$ cat src/rtl/ps2_keyboard_rx.sv
// PS/2 keyboard receiver: synchronizes and filters the PS/2 clock,
// deframes 11-bit device frames and strobes out scan codes or errors.
module ps2_keyboard_rx #(
  parameter int FILTER_LEN     = 8,
  parameter int TIMEOUT_CYCLES = 28000
) (
  input  logic       clk,
  input  logic       nreset,
  input  logic       ps2_clk,
  input  logic       ps2_dat,
  output logic [7:0] scan_code,
  output logic       scan_code_ready,
  output logic       scan_code_error
);

  localparam logic [7:0]  FLT_MAX = 8'(FILTER_LEN - 1);
  localparam logic [15:0] WD_MAX  = 16'(TIMEOUT_CYCLES - 1);

  typedef enum logic [1:0] {
    IDLE,
    DATA,
    PARITY,
    STOP
  } state_t;

  logic [1:0]  clk_s;
  logic [1:0]  dat_s;
  logic        fclk;
  logic [7:0]  fcnt;
  logic        fall;
  state_t      state;
  logic [7:0]  shift;
  logic [2:0]  idx;
  logic        par;
  logic [15:0] wd;
  logic        bit_s;

  assign bit_s = dat_s[1];

  // Idle bus is high, so the synchronizers reset to 1.
  always_ff @(posedge clk or negedge nreset) begin
    if (!nreset) begin
      clk_s <= 2'b11;
      dat_s <= 2'b11;
    end else begin
      clk_s <= {clk_s[0], ps2_clk};
      dat_s <= {dat_s[0], ps2_dat};
    end
  end

  always_ff @(posedge clk or negedge nreset) begin
    if (!nreset) begin
      fclk <= 1'b1;
      fcnt <= '0;
      fall <= 1'b0;
    end else if (clk_s[1] == fclk) begin
      fcnt <= '0;
      fall <= 1'b0;
    end else if (fcnt == FLT_MAX) begin
      fclk <= clk_s[1];
      fcnt <= '0;
      fall <= ~clk_s[1];
    end else begin
      fcnt <= fcnt + 8'd1;
      fall <= 1'b0;
    end
  end

  // Timeout is checked before the fall strobe so it wins a tie.
  always_ff @(posedge clk or negedge nreset) begin
    if (!nreset) begin
      state           <= IDLE;
      shift           <= '0;
      idx             <= '0;
      par             <= 1'b0;
      wd              <= '0;
      scan_code       <= '0;
      scan_code_ready <= 1'b0;
      scan_code_error <= 1'b0;
    end else begin
      scan_code_ready <= 1'b0;
      scan_code_error <= 1'b0;
      if (state != IDLE && wd == WD_MAX) begin
        scan_code_error <= 1'b1;
        state           <= IDLE;
        shift           <= '0;
        idx             <= '0;
        wd              <= '0;
      end else if (fall) begin
        wd <= '0;
        unique case (state)
          IDLE: begin
            if (!bit_s) begin
              state <= DATA;
              idx   <= '0;
            end else begin
              scan_code_error <= 1'b1;
            end
          end
          DATA: begin
            shift <= {bit_s, shift[7:1]};
            if (idx == 3'd7) begin
              state <= PARITY;
            end else begin
              idx <= idx + 3'd1;
            end
          end
          PARITY: begin
            par   <= bit_s;
            state <= STOP;
          end
          STOP: begin
            if (bit_s && (^shift ^ par)) begin
              scan_code       <= shift;
              scan_code_ready <= 1'b1;
            end else begin
              scan_code_error <= 1'b1;
            end
            state <= IDLE;
          end
          default: state <= IDLE;
        endcase
      end else if (state == IDLE) begin
        wd <= '0;
      end else begin
        wd <= wd + 16'd1;
      end
    end
  end

endmodule

$ cat config.mk
export PLATFORM = asap7
export DESIGN_NAME = ps2_keyboard_rx
export DESIGN_NICKNAME = d
export VERILOG_FILES = /design/src/rtl/ps2_keyboard_rx.sv
export SDC_FILE = /design/constraint.sdc
export NUM_CORES = 1
export LEC_CHECK = 0
export ABC_AREA = 0
export ABC_CLOCK_PERIOD_IN_PS = 305
export BUFFER_PORTS_ARGS = -buffer_cell BUFx2_ASAP7_75t_R
export CAP_MARGIN = 20
export CORE_UTILIZATION = 46
export CORNER = BC
export CTS_CLUSTER_DIAMETER = 50
export DETAILED_ROUTE_END_ITERATION = 8
export PLACE_DENSITY_LB_ADDON = 0.25
export REMOVE_ABC_BUFFERS = 1
export SLEW_MARGIN = 40
export SYNTH_ARGS = -nofsm -noshare
export SYNTH_HDL_FRONTEND = slang
export SYNTH_SLANG_ARGS = --single-unit
$ cat constraint.sdc
# times in ps, capacitances in fF
create_clock -name clk -period 305 [get_ports clk]
set_clock_uncertainty 5 [all_clocks]
set_input_delay 15.25 -clock clk [delete_from_list [all_inputs] [get_ports clk]]
set_output_delay 15.25 -clock clk [all_outputs]
set_load 0.5 [all_outputs]
-- Word-level counts from Yosys, hierarchy flattened
Cells that the tools add are included.
- flip-flop bits (word level): 54
- input bits: 4
- add/sub/neg operators: 3
- equality and inequality tests: 10
- mux-type cells: 29
- bitwise operators: 4
- reduce and logical (&&, ||, !) cells: 14
- operators by type and width (kind ; count):
    16-bit two-way mux ; 3
    8-bit two-way mux ; 5
    16-bit by 1-bit adder with 16-bit output (second input constant) ; 1
    16-bit by 15-bit == test with 1-bit output (second input constant) ; 1
    3-bit two-way mux ; 4
    1-bit two-way mux ; 10
    3-bit != test (second input constant) ; 3
    8-bit by 1-bit adder with 8-bit output (second input constant) ; 1
    8-bit by 3-bit == test with 1-bit output (second input constant) ; 1
    2-bit two-way mux ; 4
    2-bit one-hot mux with 4 select lines ; 1
    4-bit AND reduction ; 2
    8-bit parity ; 1
    3-bit one-hot mux with 2 select lines ; 1
    3-bit AND reduction ; 2
    2-bit nonzero test ; 3
    2-bit == test (second input constant) ; 2
    2-bit AND reduction ; 2
    3-bit by 1-bit adder with 3-bit output (second input constant) ; 1
    3-bit == test (second input constant) ; 1
    1-bit NOT ; 3
    3-bit nonzero test ; 1
    2-bit by 1-bit == test with 1-bit output (second input constant) ; 1
    1-bit logical AND ; 2
    4 further kinds ; 4

-- Longest topological paths before layout
Gate-level depths: netlist (run 1).
- depth in word-level cells: 7
- mapped depth: 7
- depth with buffers taken out: 6

-- Worst setup path before layout (run 1)
OpenSTA, ideal clock, no wires.
- kind: register -> register
- start point: register wd[0]
- end point: register wd[15]
- library setup time: 14.6 ps
- data arrival time: 233.8 ps
- required time: 285.4 ps
- setup slack: 51.5 ps
- stages on the path, launching flop included: 7
- path buffers: 0
- clock period less this slack: 253.5 ps
- cells stage by stage: DFFASRHQNx1 -> OR5x1 -> OR5x1 -> OR4x2 -> OR3x2 -> XNOR2x1 -> AND2x2
- word-level cells in the longest chain between the ends: 4
- elaborated cells between the ends (all ways): 6
- classes of those cells: 1 x add/sub; 1 x eq/ne; 3 x mux; 1 x reduce/logical
- RTL lines (item ; RTL line ; text):
    from (decl) ; 35 ; logic [15:0] wd;
    from (signal assigned) ; 126 ; wd <= wd + 16'd1;
    16-bit by 1-bit adder with 16-bit output ; 126 ;
    16-bit two-way mux ; 123 ; end else if (state == IDLE) begin
    16-bit two-way mux ; 89 ; end else if (fall) begin
    16-bit two-way mux * ; 83 ; if (state != IDLE && wd == WD_MAX) begin
Every way passes the cells marked *; elsewhere a longest branch is shown, timed or not.
A chain may end at the register's enable or synchronous reset.

-- Worst setup path after layout (run 1)
Ends and elaborated chain as after synthesis.

==> results of run 1 <==
flip-flops by register name, summed over array words and instances, names as in the netlist, 2 cells and up:
| signal | cells |
|---|---|
| dat_s | 2 |
| idx | 3 |
| wd | 16 |
| scan_code | 8 |
| shift | 8 |
| fcnt | 8 |
| clk_s | 2 |
| state | 2 |
routing by layer:
metal / track usage, % / wire [um] / part of all wire [%] / up-vias
M1: - / - / - / 988
M2: 14.1 / 240 / 39 / 1383
M3: 13.0 / 311 / 51 / 102
M4: 1.68 / 36 / 5.9 / 19
M5: 1.94 / 20 / 3.3 / 0
M6: 0 / 0 / 0 / 0
M7: 0 / 0 / 0 / -
final timing paths:
kind | cells past startpoint | from | slack (ps) | end
worst max-delay path | 6 | wd[0] | 34 | wd[15]
worst min-delay path | 5 | nreset | 8 | shift[0]
worst max register to register | 6 | wd[0] | 34 | wd[15]
worst min register to register | 1 | dat_s[0] | 24 | dat_s[1]
max in group asynchronous | 5 | nreset | 241 | scan_code[6]
min in group clk | 5 | ps2_dat | 9 | dat_s[0]
area by class of cell:
| type | count | area [sq um] |
|---|---|---|
| inverter | 37 | 1.62 |
| tie | 54 | 2.36 |
| fill | 456 | 38.5 |
| tap | 68 | 1.98 |
| clock buffer | 5 | 0.365 |
| sequential | 54 | 20.5 |
| timing repair buffer | 28 | 2.07 |
| clock inverter | 3 | 0.496 |
| multi-input combinational | 155 | 16.9 |
logic make-up (layout without fill, tap and decap cells):
logic type / after synthesis / after routing / share of synthesized area, %
xor gates and xnor gates: 18 / 18 / 7.32
and+or+nand+nor: 91 / 91 / 22.0
DFF: 54 / 54 / 51.6
AOI/OAI and AO/OA: 46 / 46 / 13.2
other: 1 / 54 / 0.110
buffers and inverters: 46 / 73 / 5.77
critical path: stages (launching register included):
cell	delay [ps]
DFFASRHQNx1	61
OR5x1	49
OR5x1	47
OR4x2	40
OR3x2	29
XNOR2x1	9
AND2x2	16
power by group:
part	internal, mW	total [mW]	switching, mW
Clock	0.0316	0.122	0.0908
Sequential	0.212	0.248	0.0361
Combinational	0.0705	0.120	0.0492
Total	0.314	0.490	0.176
Yosys cell counts:
cell,count,area [sq um]
AND2x2,11,0.962
AND3x1,19,1.66
AND4x1,5,0.510
AND4x2,2,0.233
AND5x1,1,0.117
AO21x1,4,0.350
AO22x1,10,1.31
AO32x1,8,0.933
AOI21x1,3,0.350
BUFx2,8,0.583
BUFx3,1,0.0875
DFFASRHQNx1,54,20.5
INVx1,37,1.62
NAND2x1,12,1.05
NOR2x1,5,0.437
NOR3x1,1,0.160
OA211x2,2,0.233
OA21x2,13,1.33
OAI21x1,5,0.583
OAI22x1,1,0.146
OR2x2,3,0.262
OR2x4,1,0.117
OR3x1,8,0.700
OR3x2,1,0.102
OR3x4,3,0.394
OR4x1,14,1.43
OR4x2,2,0.233
OR5x1,3,0.350
TIEHIx1,1,0.0437
XNOR2x1,1,0.175
XNOR2x2,9,1.44
XOR2x2,8,1.28
placed cells by master, fill, tap and decap left out, drive strengths merged, types with 4 or more instances in the layout:
cell / Yosys / routed
AND2: 11 / 11
AND3: 19 / 19
AND4: 7 / 7
AO21: 4 / 4
AO22: 10 / 10
AO32: 8 / 8
BUF: 9 / 33
DFFASRHQN: 54 / 54
INV: 37 / 39
NAND2: 12 / 12
NOR2: 5 / 5
OA21: 13 / 13
OAI21: 5 / 5
OR2: 4 / 4
OR3: 12 / 12
OR4: 16 / 16
TIEHI: 1 / 54
XNOR2: 10 / 10
XOR2: 8 / 8
stage by stage:
step / total power, mW / area, sq um / std cells / util (%)
after CTS: 0.494 / 46.2 / 404 / 54.5
after global routing: 0.510 / 46.2 / 404 / 54.5
after global placement: 0.368 / 44.4 / 383 / 52.4
after detailed placement: 0.369 / 44.4 / 383 / 52.4
final: 0.490 / 46.2 / 404 / 54.5
after floorplan: 0.352 / 41.3 / 300 / -
==> reports/results.tsv, run 1 <==
stage	metric	value	unit
routing	drcViolationCount	0	
routing	routed_wl	608	um
synth	ys_seq_area_share	51.6	%
floorplan	die_w	11.3	um
worst_hold_path	hold_class	primary input to async pin	
synth	synthCells	256	
clock_tree	cts_setup_buffers	0	
layout	syn_to_final_growth	16.5	%
layout	drive_above_1_share	27.1	%
place	dp_hpwl	436	um
grt	grt_usage	6.30	%
clock_tree	root_buffer	BUFx2	
critical_path	crit_arrival	297	ps
routing	wire_per_inst	1.50	um
sta	tightest_slew	106	ps
sta	setup_viol	0	
sta	drv_slew	0	
sta	setup_tns	0	ps
floorplan	initial_core_util	46.8	%
critical_path	end_kind	register	
floorplan	fp.dieArea	127	sq um
sta	period_minus_slack	271	ps
grt	grt-ovfl-total	0	
routing	drtIter0Drc	61	
place	dp_slack	42.8	ps
clock_tree	cts_max_path_buffers	2	
routing	drt-pass1-iter-count	3	
critical_path	worstSetupPathType	register to register	
critical_path	critPathMaxFanout	6	
floorplan	die_h	11.3	um
clock_tree	clkSinkCount	54	
synth	yosysWarnings	1	
floorplan	coreArea	84.8	sq um
critical_path	critPathRequiredTime	331	ps
synth	ys_ff_latch	54	
floorplan	pin_count	14	
layout	fin_nets	339	
routing	drtAntennaViolNets	0	
sta	period_share	88.8	%
sta	maxSlewHeadroom	66.7	%
grt	grt_start_max_net_pins	33	
power_and_ir_drop	p_leak	21.9	nW
grt	grt_pass1_wl	1030	um
grt	grt_pass1_vias	2321	
power_and_ir_drop	ir_drop	3.09	mV
power_and_ir_drop	powerDensity	10600	mW/mm^2
place	numPortBuffers	13	
critical_path	start_kind	register	
clock_tree	clk_latency	45	ps
clock_tree	numCtsBuffers	5	
sta	finalHoldViolations	0	
synth	synth_area	39.7	sq um
layout	insertedDiodeCount	0	
clock_tree	holdBufCountCts	13	
job	drv_cap	0	
clock_tree	cts_tree	done	
sta	max_freq	3690	MHz
routing	vias_per_cell	6.17	
outcome	outcome	completed	
sta	rsz0062_at_grt	no	
sta	setup_ws	34.1	ps
clock_tree	clk_pin_slew	39	ps
sta	whs	7.86	ps
place	gp_congestion	0.532	
routing	num_vias	2492	
synth	postSynthAreaPerCell	0.155	sq um
clock_tree	cts-resized-gates	0	
clock_tree	htreeDepth	2	
synth	synth_cell_type_count	32	
floorplan	rows	34	
Power figures use the tool's default switching activity.
==> run 2, diff against run 1 <==
==> constraint.sdc (replaced) <==
# times in ps, capacitances in fF
create_clock -name clk -period 305 [get_ports clk]
set_clock_uncertainty 5 [all_clocks]
set_input_delay 30.5 -clock clk [delete_from_list [all_inputs] [get_ports clk]]
set_output_delay 30.5 -clock clk [all_outputs]
set_load 0.5 [all_outputs]
==> run 2 against run 1 <==
The flow now finishes with violations (negative hold slack). Utilization fell by 0.60 points. Power decreased by 0.32%. Worst hold slack got worse by 9.8 ps. Clock power is essentially flat. Via count decreased by 0.92%. First-iteration DRC count increased by 4.9%. Sequential share of layout area is 0.49 points higher. Register-to-register slack barely moved. Clock-buffer cell count unchanged. Sequential power barely moved.
==> reports/results.tsv, run 2 (synthesized netlist as in run 1, its figures left out) <==
stage	metric	value	unit	change
job	drv_cap	0		unchanged
outcome	outcome	complete, but fails checks		was completed
layout	insertedDiodeCount	0		unchanged
clock_tree	clkSinkCount	54		unchanged
layout	largest_reg_flops	16		unchanged
sta	maxSlewHeadroom	58.2	%	was 66.7%
sta	period_share	88.9	%	was 88.8%
power_and_ir_drop	p_sw_share	36.0	%	was 35.9%
clock_tree	htreeDepth	2		unchanged
routing	drcViolationCount	0		unchanged
clock_tree	clk_pin_slew	37	ps	was 39 ps
floorplan	die_h	11.3	um	unchanged
worst_hold_path	hold_class	primary input to async pin		unchanged
critical_path	critPathMaxFanout	9		was 6
layout	regMostFlops	wd		unchanged
sta	tightest_slew	134	ps	was 106 ps
critical_path	start_kind	register		unchanged
routing	drtIter0Drc	64		was 61
sta	finalHoldViolations	3		was 0
sta	whs	-1.98	ps	was 7.86 ps
sta	setup_tns	0	ps	unchanged
clock_tree	clk_latency	45	ps	about the same
layout	drive_above_1_share	25.5	%	was 27.1%
layout	fill_cells	452		was 456
power_and_ir_drop	powerDensity	10700	mW/mm^2	was 10,600 mW/mm^2
sta	rsz0062_at_grt	no		unchanged
sta	setup_viol	0		unchanged
place	dp_hpwl	436	um	unchanged
grt	grt_pass1_wl	1010	um	was 1030 um
routing	routed_wl	595	um	was 608 um
layout	mostFrequentLayoutCells	54 x DFFASRHQNx1, 54 x TIEHIx1, 37 x INVx1		unchanged
sta	period_minus_slack	271	ps	about the same
floorplan	coreArea	84.8	sq um	unchanged
critical_path	crit_arrival	308	ps	was 297 ps
floorplan	fp.dieArea	127	sq um	unchanged
power_and_ir_drop	power_frac_clock	25.2	%	was 25.0%
power_and_ir_drop	seqPwrFrac	50.8	%	was 50.6%
power_and_ir_drop	power	0.489	mW	was 0.490 mW
power_and_ir_drop	p_comb_share	24.1	%	was 24.4%
routing	drtAntennaViolNets	0		unchanged
clock_tree	root_buffer	BUFx2		unchanged
routing	num_vias	2469		was 2,492
power_and_ir_drop	net-switching-power	0.176	mW	about the same
sta	drv_slew	0		unchanged
grt	grt_start_max_net_pins	39		was 33
layout	syn_to_final_growth	15.3	%	was 16.5%
routing	drt-pass1-iter-count	3		unchanged
floorplan	rows	34		unchanged
power_and_ir_drop	ir_drop	3.10	mV	was 3.09 mV
place	numPortBuffers	13		unchanged
outcome	failed_checks	negative hold slack		
critical_path	critPathRequiredTime	342	ps	was 331 ps
floorplan	pin_count	14		unchanged
clock_tree	cts_tree	done		unchanged
grt	grt-ovfl-total	0		unchanged
grt	grt_pass1_vias	2289		was 2,321
critical_path	end_kind	register		unchanged
routing	wire_per_inst	1.50	um	about the same
power_and_ir_drop	p_leak	21.6	nW	was 21.9 nW
place	gp_congestion	0.532		unchanged
critical_path	worstSetupPathType	register to register		unchanged
power_and_ir_drop	power.internal	0.313	mW	was 0.314 mW
layout	fin_nets	332		was 339
clock_tree	numCtsBuffers	5		unchanged
floorplan	initial_core_util	46.8	%	unchanged
sta	max_freq	3690	MHz	about the same
routing	vias_per_cell	6.22		was 6.17
grt	grt_usage	6.18	%	was 6.30%
floorplan	die_w	11.3	um	unchanged
clock_tree	cts_max_path_buffers	2		unchanged
[run 2: cell types whose count changed in the layout (fill, tap and decap cells not counted), sizes merged]
cell	before	now
BUF	33	26
[run 2: stage by stage]
| step | setup slack (ps) | std cells | area [sq um] | hold slack (ps) | util, % |
|---|---|---|---|---|---|
| 4_1_cts | 35.1 | 397 | 45.7 | 0.286 | 53.9 |
| 6_report | 33.9 | 397 | 45.7 | -1.98 | 53.9 |
| 2_1_floorplan | 51.5 | 300 | 41.3 | -0.292 | - |
| 3_5_place_dp | 42.8 | 383 | 44.4 | 26.5 | 52.4 |
| 3_3_place_gp | 45.0 | 383 | 44.4 | 26.1 | 52.4 |
| 5_1_grt | 25.5 | 397 | 45.7 | 0.488 | 53.9 |
[run 2: power by group through the flow]
stage,sequential [mW],combinational (mW),clock [mW]
after floorplan,0.249,0.103,0
after global placement,0.253,0.115,0
after detailed placement,0.254,0.116,0
after CTS,0.248,0.118,0.127
after global routing,0.251,0.124,0.133
final,0.248,0.118,0.123
[run 2: path summary, 6_finish.rpt]
check / startpoint / to / slack, ps / cells past startpoint
max in group asynchronous: nreset / shift[7] / 234 / 2
hold / removal: nreset / wd[7] / -2 / 1
hold reg to reg: dat_s[0] / dat_s[1] / 25 / 1
setup / recovery: wd[0] / scan_code[6] / 34 / 6
min in group clk: ps2_clk / clk_s[0] / 11 / 4
setup reg to reg: wd[0] / scan_code[6] / 34 / 6
[run 2: area by class of cell]
class	instances	area [sq um]	area share, %
flip-flops and latches	54	20.5	44.8
multi-input cells	155	16.9	36.9
tie cells	54	2.36	5.17
well taps	68	1.98	4.34
inverters	37	1.62	3.54
repair buffers	21	1.56	3.41
clock inverters	3	0.496	1.08
clock buffers	5	0.365	0.797
[run 2: timing repair]
item                                   CTS  global route
hold buffers                             6             0
endpoints found under the hold margin    2             0
setup buffers                            0             0
resized for setup                        0             0
setup endpoints to repair                0             0
[run 2: routing by layer]
metal | global-route usage [%] | vias to the layer above | wire length (um)
M1 | - | 974 | -
M2 | 13.8 | 1386 | 237
M3 | 12.8 | 94 | 308
M4 | 1.68 | 15 | 32
M5 | 1.94 | 0 | 17
M6 | 0 | 0 | 0
M7 | 0 | - | 0
[run 2: critical path, stage by stage (launching register included)]
cell and delay, ps:
DFFASRHQNx1 61, OR5x1 49, INVx1 14, AND4x1 36
OR4x1 35, NOR3x1 37, OA21x2 27
==> run 3, diff against run 2 <==
--- a/config.mk
+++ b/config.mk
@@ -5,7 +5,7 @@
 export SDC_FILE = /design/constraint.sdc
 export NUM_CORES = 1
 export LEC_CHECK = 0
-export ABC_AREA = 0
+export ABC_AREA = 1
 export ABC_CLOCK_PERIOD_IN_PS = 305
 export BUFFER_PORTS_ARGS = -buffer_cell BUFx2_ASAP7_75t_R
 export CAP_MARGIN = 20
==> run 3 against run 2 <==
The run now ends clean. Flip-flop and latch count unchanged. Combinational power decreased by 51%. Worst hold slack improved by 9.3 ps. Die area increased by 13%. Fmax increased by 11%. Non-clock buffer count increased by 3. Power decreased by 26%. Largest power group unchanged.
==> reports/results.tsv, run 3 <==
stage	metric	value	unit	change
outcome	outcome	completed		was complete, but fails checks
power_and_ir_drop	p_leak	24.5	nW	was 21.6 nW
layout	finish.utilization	54.5	%	was 53.9%
critical_path	r2r_end	scan_code[2]		was scan_code[6]
grt	grt_start_max_net_pins	55		was 39
synth	netlist.area_leader.share	44.7	%	was 51.6%
synth	postSynthAreaPerCell	0.144	sq um	was 0.155 sq um
synth	synth-async-reset-ratio	100	%	unchanged
job	drv_cap	0		unchanged
clock_tree	clkSinkCount	54		unchanged
power_and_ir_drop	powerDensity	6840	mW/mm^2	was 10,700 mW/mm^2
sta	rsz0062_at_grt	no		unchanged
place	dp_hpwl	496	um	was 436 um
layout	regMostFlops	wd		unchanged
routing	drcViolationCount	0		unchanged
critical_path	critical-path-slowest-cell	DFFASRHQNx1		unchanged
place	gp_congestion	0.533		was 0.532
floorplan	die_h	12.0	um	was 11.3 um
sta	tightest_slew	93.1	ps	was 134 ps
sta	drv_slew	0		unchanged
synth	synthFlopType	DFFASRHQNx1		unchanged
critical_path	worstSetupPathType	register to register		unchanged
synth	yosysWarnings	1		unchanged
critical_path	end_kind	register		unchanged
clock_tree	clk_pin_slew	40	ps	was 37 ps
clock_tree	numCtsBuffers	5		unchanged
place	numPortBuffers	13		unchanged
sta	finalHoldViolations	0		was 3
power_and_ir_drop	ir_drop	2.39	mV	was 3.10 mV
power_and_ir_drop	power.internal	0.222	mW	was 0.313 mW
sta	setup_tns	0	ps	unchanged
critical_path	critPathRequiredTime	330	ps	was 342 ps
clock_tree	cts_setup_buffers	0		unchanged
sta	period_minus_slack	245	ps	was 271 ps
power_and_ir_drop	power	0.360	mW	was 0.489 mW
layout	mostFrequentLayoutCells	59 x INVx1, 54 x DFFASRHQNx1, 54 x TIEHIx1		was 54 x DFFASRHQNx1, 54 x TIEHIx1, 37 x INVx1
synth	synthCells	318		was 256
grt	grt_pass1_wl	1120	um	was 1010 um
grt	grt_usage	5.69	%	was 6.18%
power_and_ir_drop	seqPwrFrac	48.9	%	was 50.8%
critical_path	critPathMaxFanout	9		unchanged
synth	yosys-top-cells-area	DFFASRHQNx1 45%, OAI21x1 8.9%, NAND3x1 6.7%, NOR2x1 5.9%, INVx1 5.6%		was DFFASRHQNx1 52%, AND3x1 4.2%, INVx1 4.1%, XNOR2x2 3.6%, OR4x1 3.6%
power_and_ir_drop	net-switching-power	0.138	mW	was 0.176 mW
critical_path	r2r_slack	60	ps	was 34 ps
floorplan	rows	36		was 34
layout	final_common_cell	INVx1		
power_and_ir_drop	power_frac_clock	34.9	%	was 25.2%
grt	grt_pass1_vias	2549		was 2,289
sta	whs	7.34	ps	was -1.98 ps
layout	insertedDiodeCount	0		unchanged
sta	maxSlewHeadroom	70.9	%	was 58.2%
place	dp.cells	453		was 383
clock_tree	cts_tree	done		unchanged
power_and_ir_drop	p_sw_share	38.4	%	was 36.0%
critical_path	critical_path.cell_chain	NOR2x2, NAND2x2, NOR2x2, AND2x4, AOI21x1, NAND2x2, OAI21x1, NAND2x1		was OR5x1, INVx1, AND4x1, OR4x1, NOR3x1, OA21x2
routing	wl_m4	30	um	was 32 um
clock_tree	cts_max_path_buffers	2		unchanged
routing	wire_per_inst	1.36	um	was 1.50 um
synth	ys_ff_latch	54		unchanged
clock_tree	htreeDepth	2		unchanged
synth	synth_cell_type_count	28		was 32
synth	ys_seq_area_share	44.7	%	was 51.6%
floorplan	fp.dieArea	143	sq um	was 127 sq um
critical_path	r2r_start	wd[0]		unchanged
worst_hold_path	hold_class	primary input to async pin		unchanged
floorplan	initial_core_util	47.4	%	was 46.8%
floorplan	pin_count	14		unchanged
power_and_ir_drop	p_comb_share	16.1	%	was 24.1%
sta	period_share	80.2	%	was 88.9%
clock_tree	root_buffer	BUFx2		unchanged
critical_path	crit_arrival	270	ps	was 308 ps
synth	synth_area	45.8	sq um	was 39.7 sq um
layout	syn_to_final_growth	14.9	%	was 15.3%
sta	setup_viol	0		unchanged
floorplan	die_w	12.0	um	was 11.3 um
synth	synth_most_common_cell	INVx1		was DFFASRHQNx1
synth	yosysTopAreaCell	DFFASRHQNx1		unchanged
critical_path	rr_worst_depth	8		was 6
routing	num_vias	2692		was 2,469
layout	instances_no_fill	472		was 397
layout	largest_reg_flops	16		unchanged
routing	drtAntennaViolNets	0		unchanged
critical_path	start_kind	register		unchanged
clock_tree	clk_latency	45	ps	about the same
routing	routed_wl	641	um	was 595 um
layout	fin_nets	403		was 332
routing	routed-wl-m3	334	um	was 308 um
synth	synth_commonest_cells	59 x INVx1, 54 x DFFASRHQNx1, 35 x OAI21x1		was 54 x DFFASRHQNx1, 37 x INVx1, 19 x AND3x1
floorplan	coreArea	96.6	sq um	was 84.8 sq um
clock_tree	cts-resized-gates	0		unchanged
routing	drt-m2-wl	266	um	was 237 um
routing	drt-pass1-iter-count	2		was 3
layout	drive_above_1_share	21.8	%	was 25.5%
grt	grt-ovfl-total	0		unchanged
routing	drtIter0Drc	23		was 64
routing	vias_per_cell	5.70		was 6.22
sta	max_freq	4090	MHz	was 3690 MHz
critical_path	slowest_delay	61	ps	about the same
run 3: cell count changes after synthesis, sizes merged, moves of 16 or more:
cell / delta
NOR2: +31
OAI21: +30
INV: +25
NAND2: +21
NAND3: +20
OR4: -16
run 3: area by class of cell:
cell class                 count  area (sq um)
clock buffer                   5         0.365
clock inverter                 3         0.292
fill                         533          44.0
inverter                      62          2.77
multi-input combinational    198          22.1
sequential                    54          20.5
tap                           72          2.10
tie                           54          2.36
timing repair buffer          24          2.16
run 3: how the worst max path moves through the flow:
stage / start / to / slack [ps] / cells past startpoint
2_1_floorplan: wd[0] / scan_code[0] / 81 / 8
3_3_place_gp: wd[0] / scan_code[6] / 71 / 8
3_5_place_dp: wd[0] / scan_code[7] / 68 / 8
4_1_cts: wd[0] / scan_code[1] / 59 / 8
5_1_grt: wd[0] / scan_code[1] / 49 / 8
6_report: wd[0] / scan_code[2] / 60 / 8
run 3: metrics by stage:
stage / cell area, sq um / setup WS (ps)
after floorplan: 47.7 / 81.4
after global placement: 50.7 / 71.3
after detailed placement: 50.7 / 68.0
after CTS: 51.8 / 59.4
after global routing: 52.6 / 49.1
final: 52.6 / 60.5
run 3: worst max-delay path, delay by kind of cell, from the launching register on:
family             cells  cell delay [ps]
and+or+nand+nor        6              113
DFF                    1               61
AOI/OAI and AO/OA      2               48
run 3: logic make-up after synthesis:
| kind of cell | Yosys count | share of synthesized area, % |
|---|---|---|
| buf+inv | 65 | 6.94 |
| flops | 54 | 44.7 |
| compound gates | 62 | 14.9 |
| simple gates | 127 | 30.2 |
| other cells | 1 | 0.0955 |
| xor+xnor | 9 | 3.15 |
run 3: timing repair:
action | CTS | global route
endpoints found under the setup margin | 0 | 0
hold buffers | 6 | 3
endpoints found under the hold margin | 2 | 16
run 3: metal layers:
metal / up-vias / GRT usage (%) / part of all wire (%)
M4: 6 / 1.09 / 4.7
M1: 1106 / - / -
M6: 0 / 0 / 0
M5: 0 / 1.40 / 1.6
M2: 1514 / 13.2 / 41
M7: - / 0 / 0
M3: 66 / 12.0 / 52
run 3: power by group through the flow:
stage	clock network, mW	registers, mW	logic, mW
2_1_floorplan	0	0.180	0.0435
3_5_place_dp	0	0.181	0.0526
3_3_place_gp	0	0.181	0.0517
6_report	0.126	0.176	0.0581
4_1_cts	0.129	0.176	0.0541
5_1_grt	0.135	0.177	0.0615
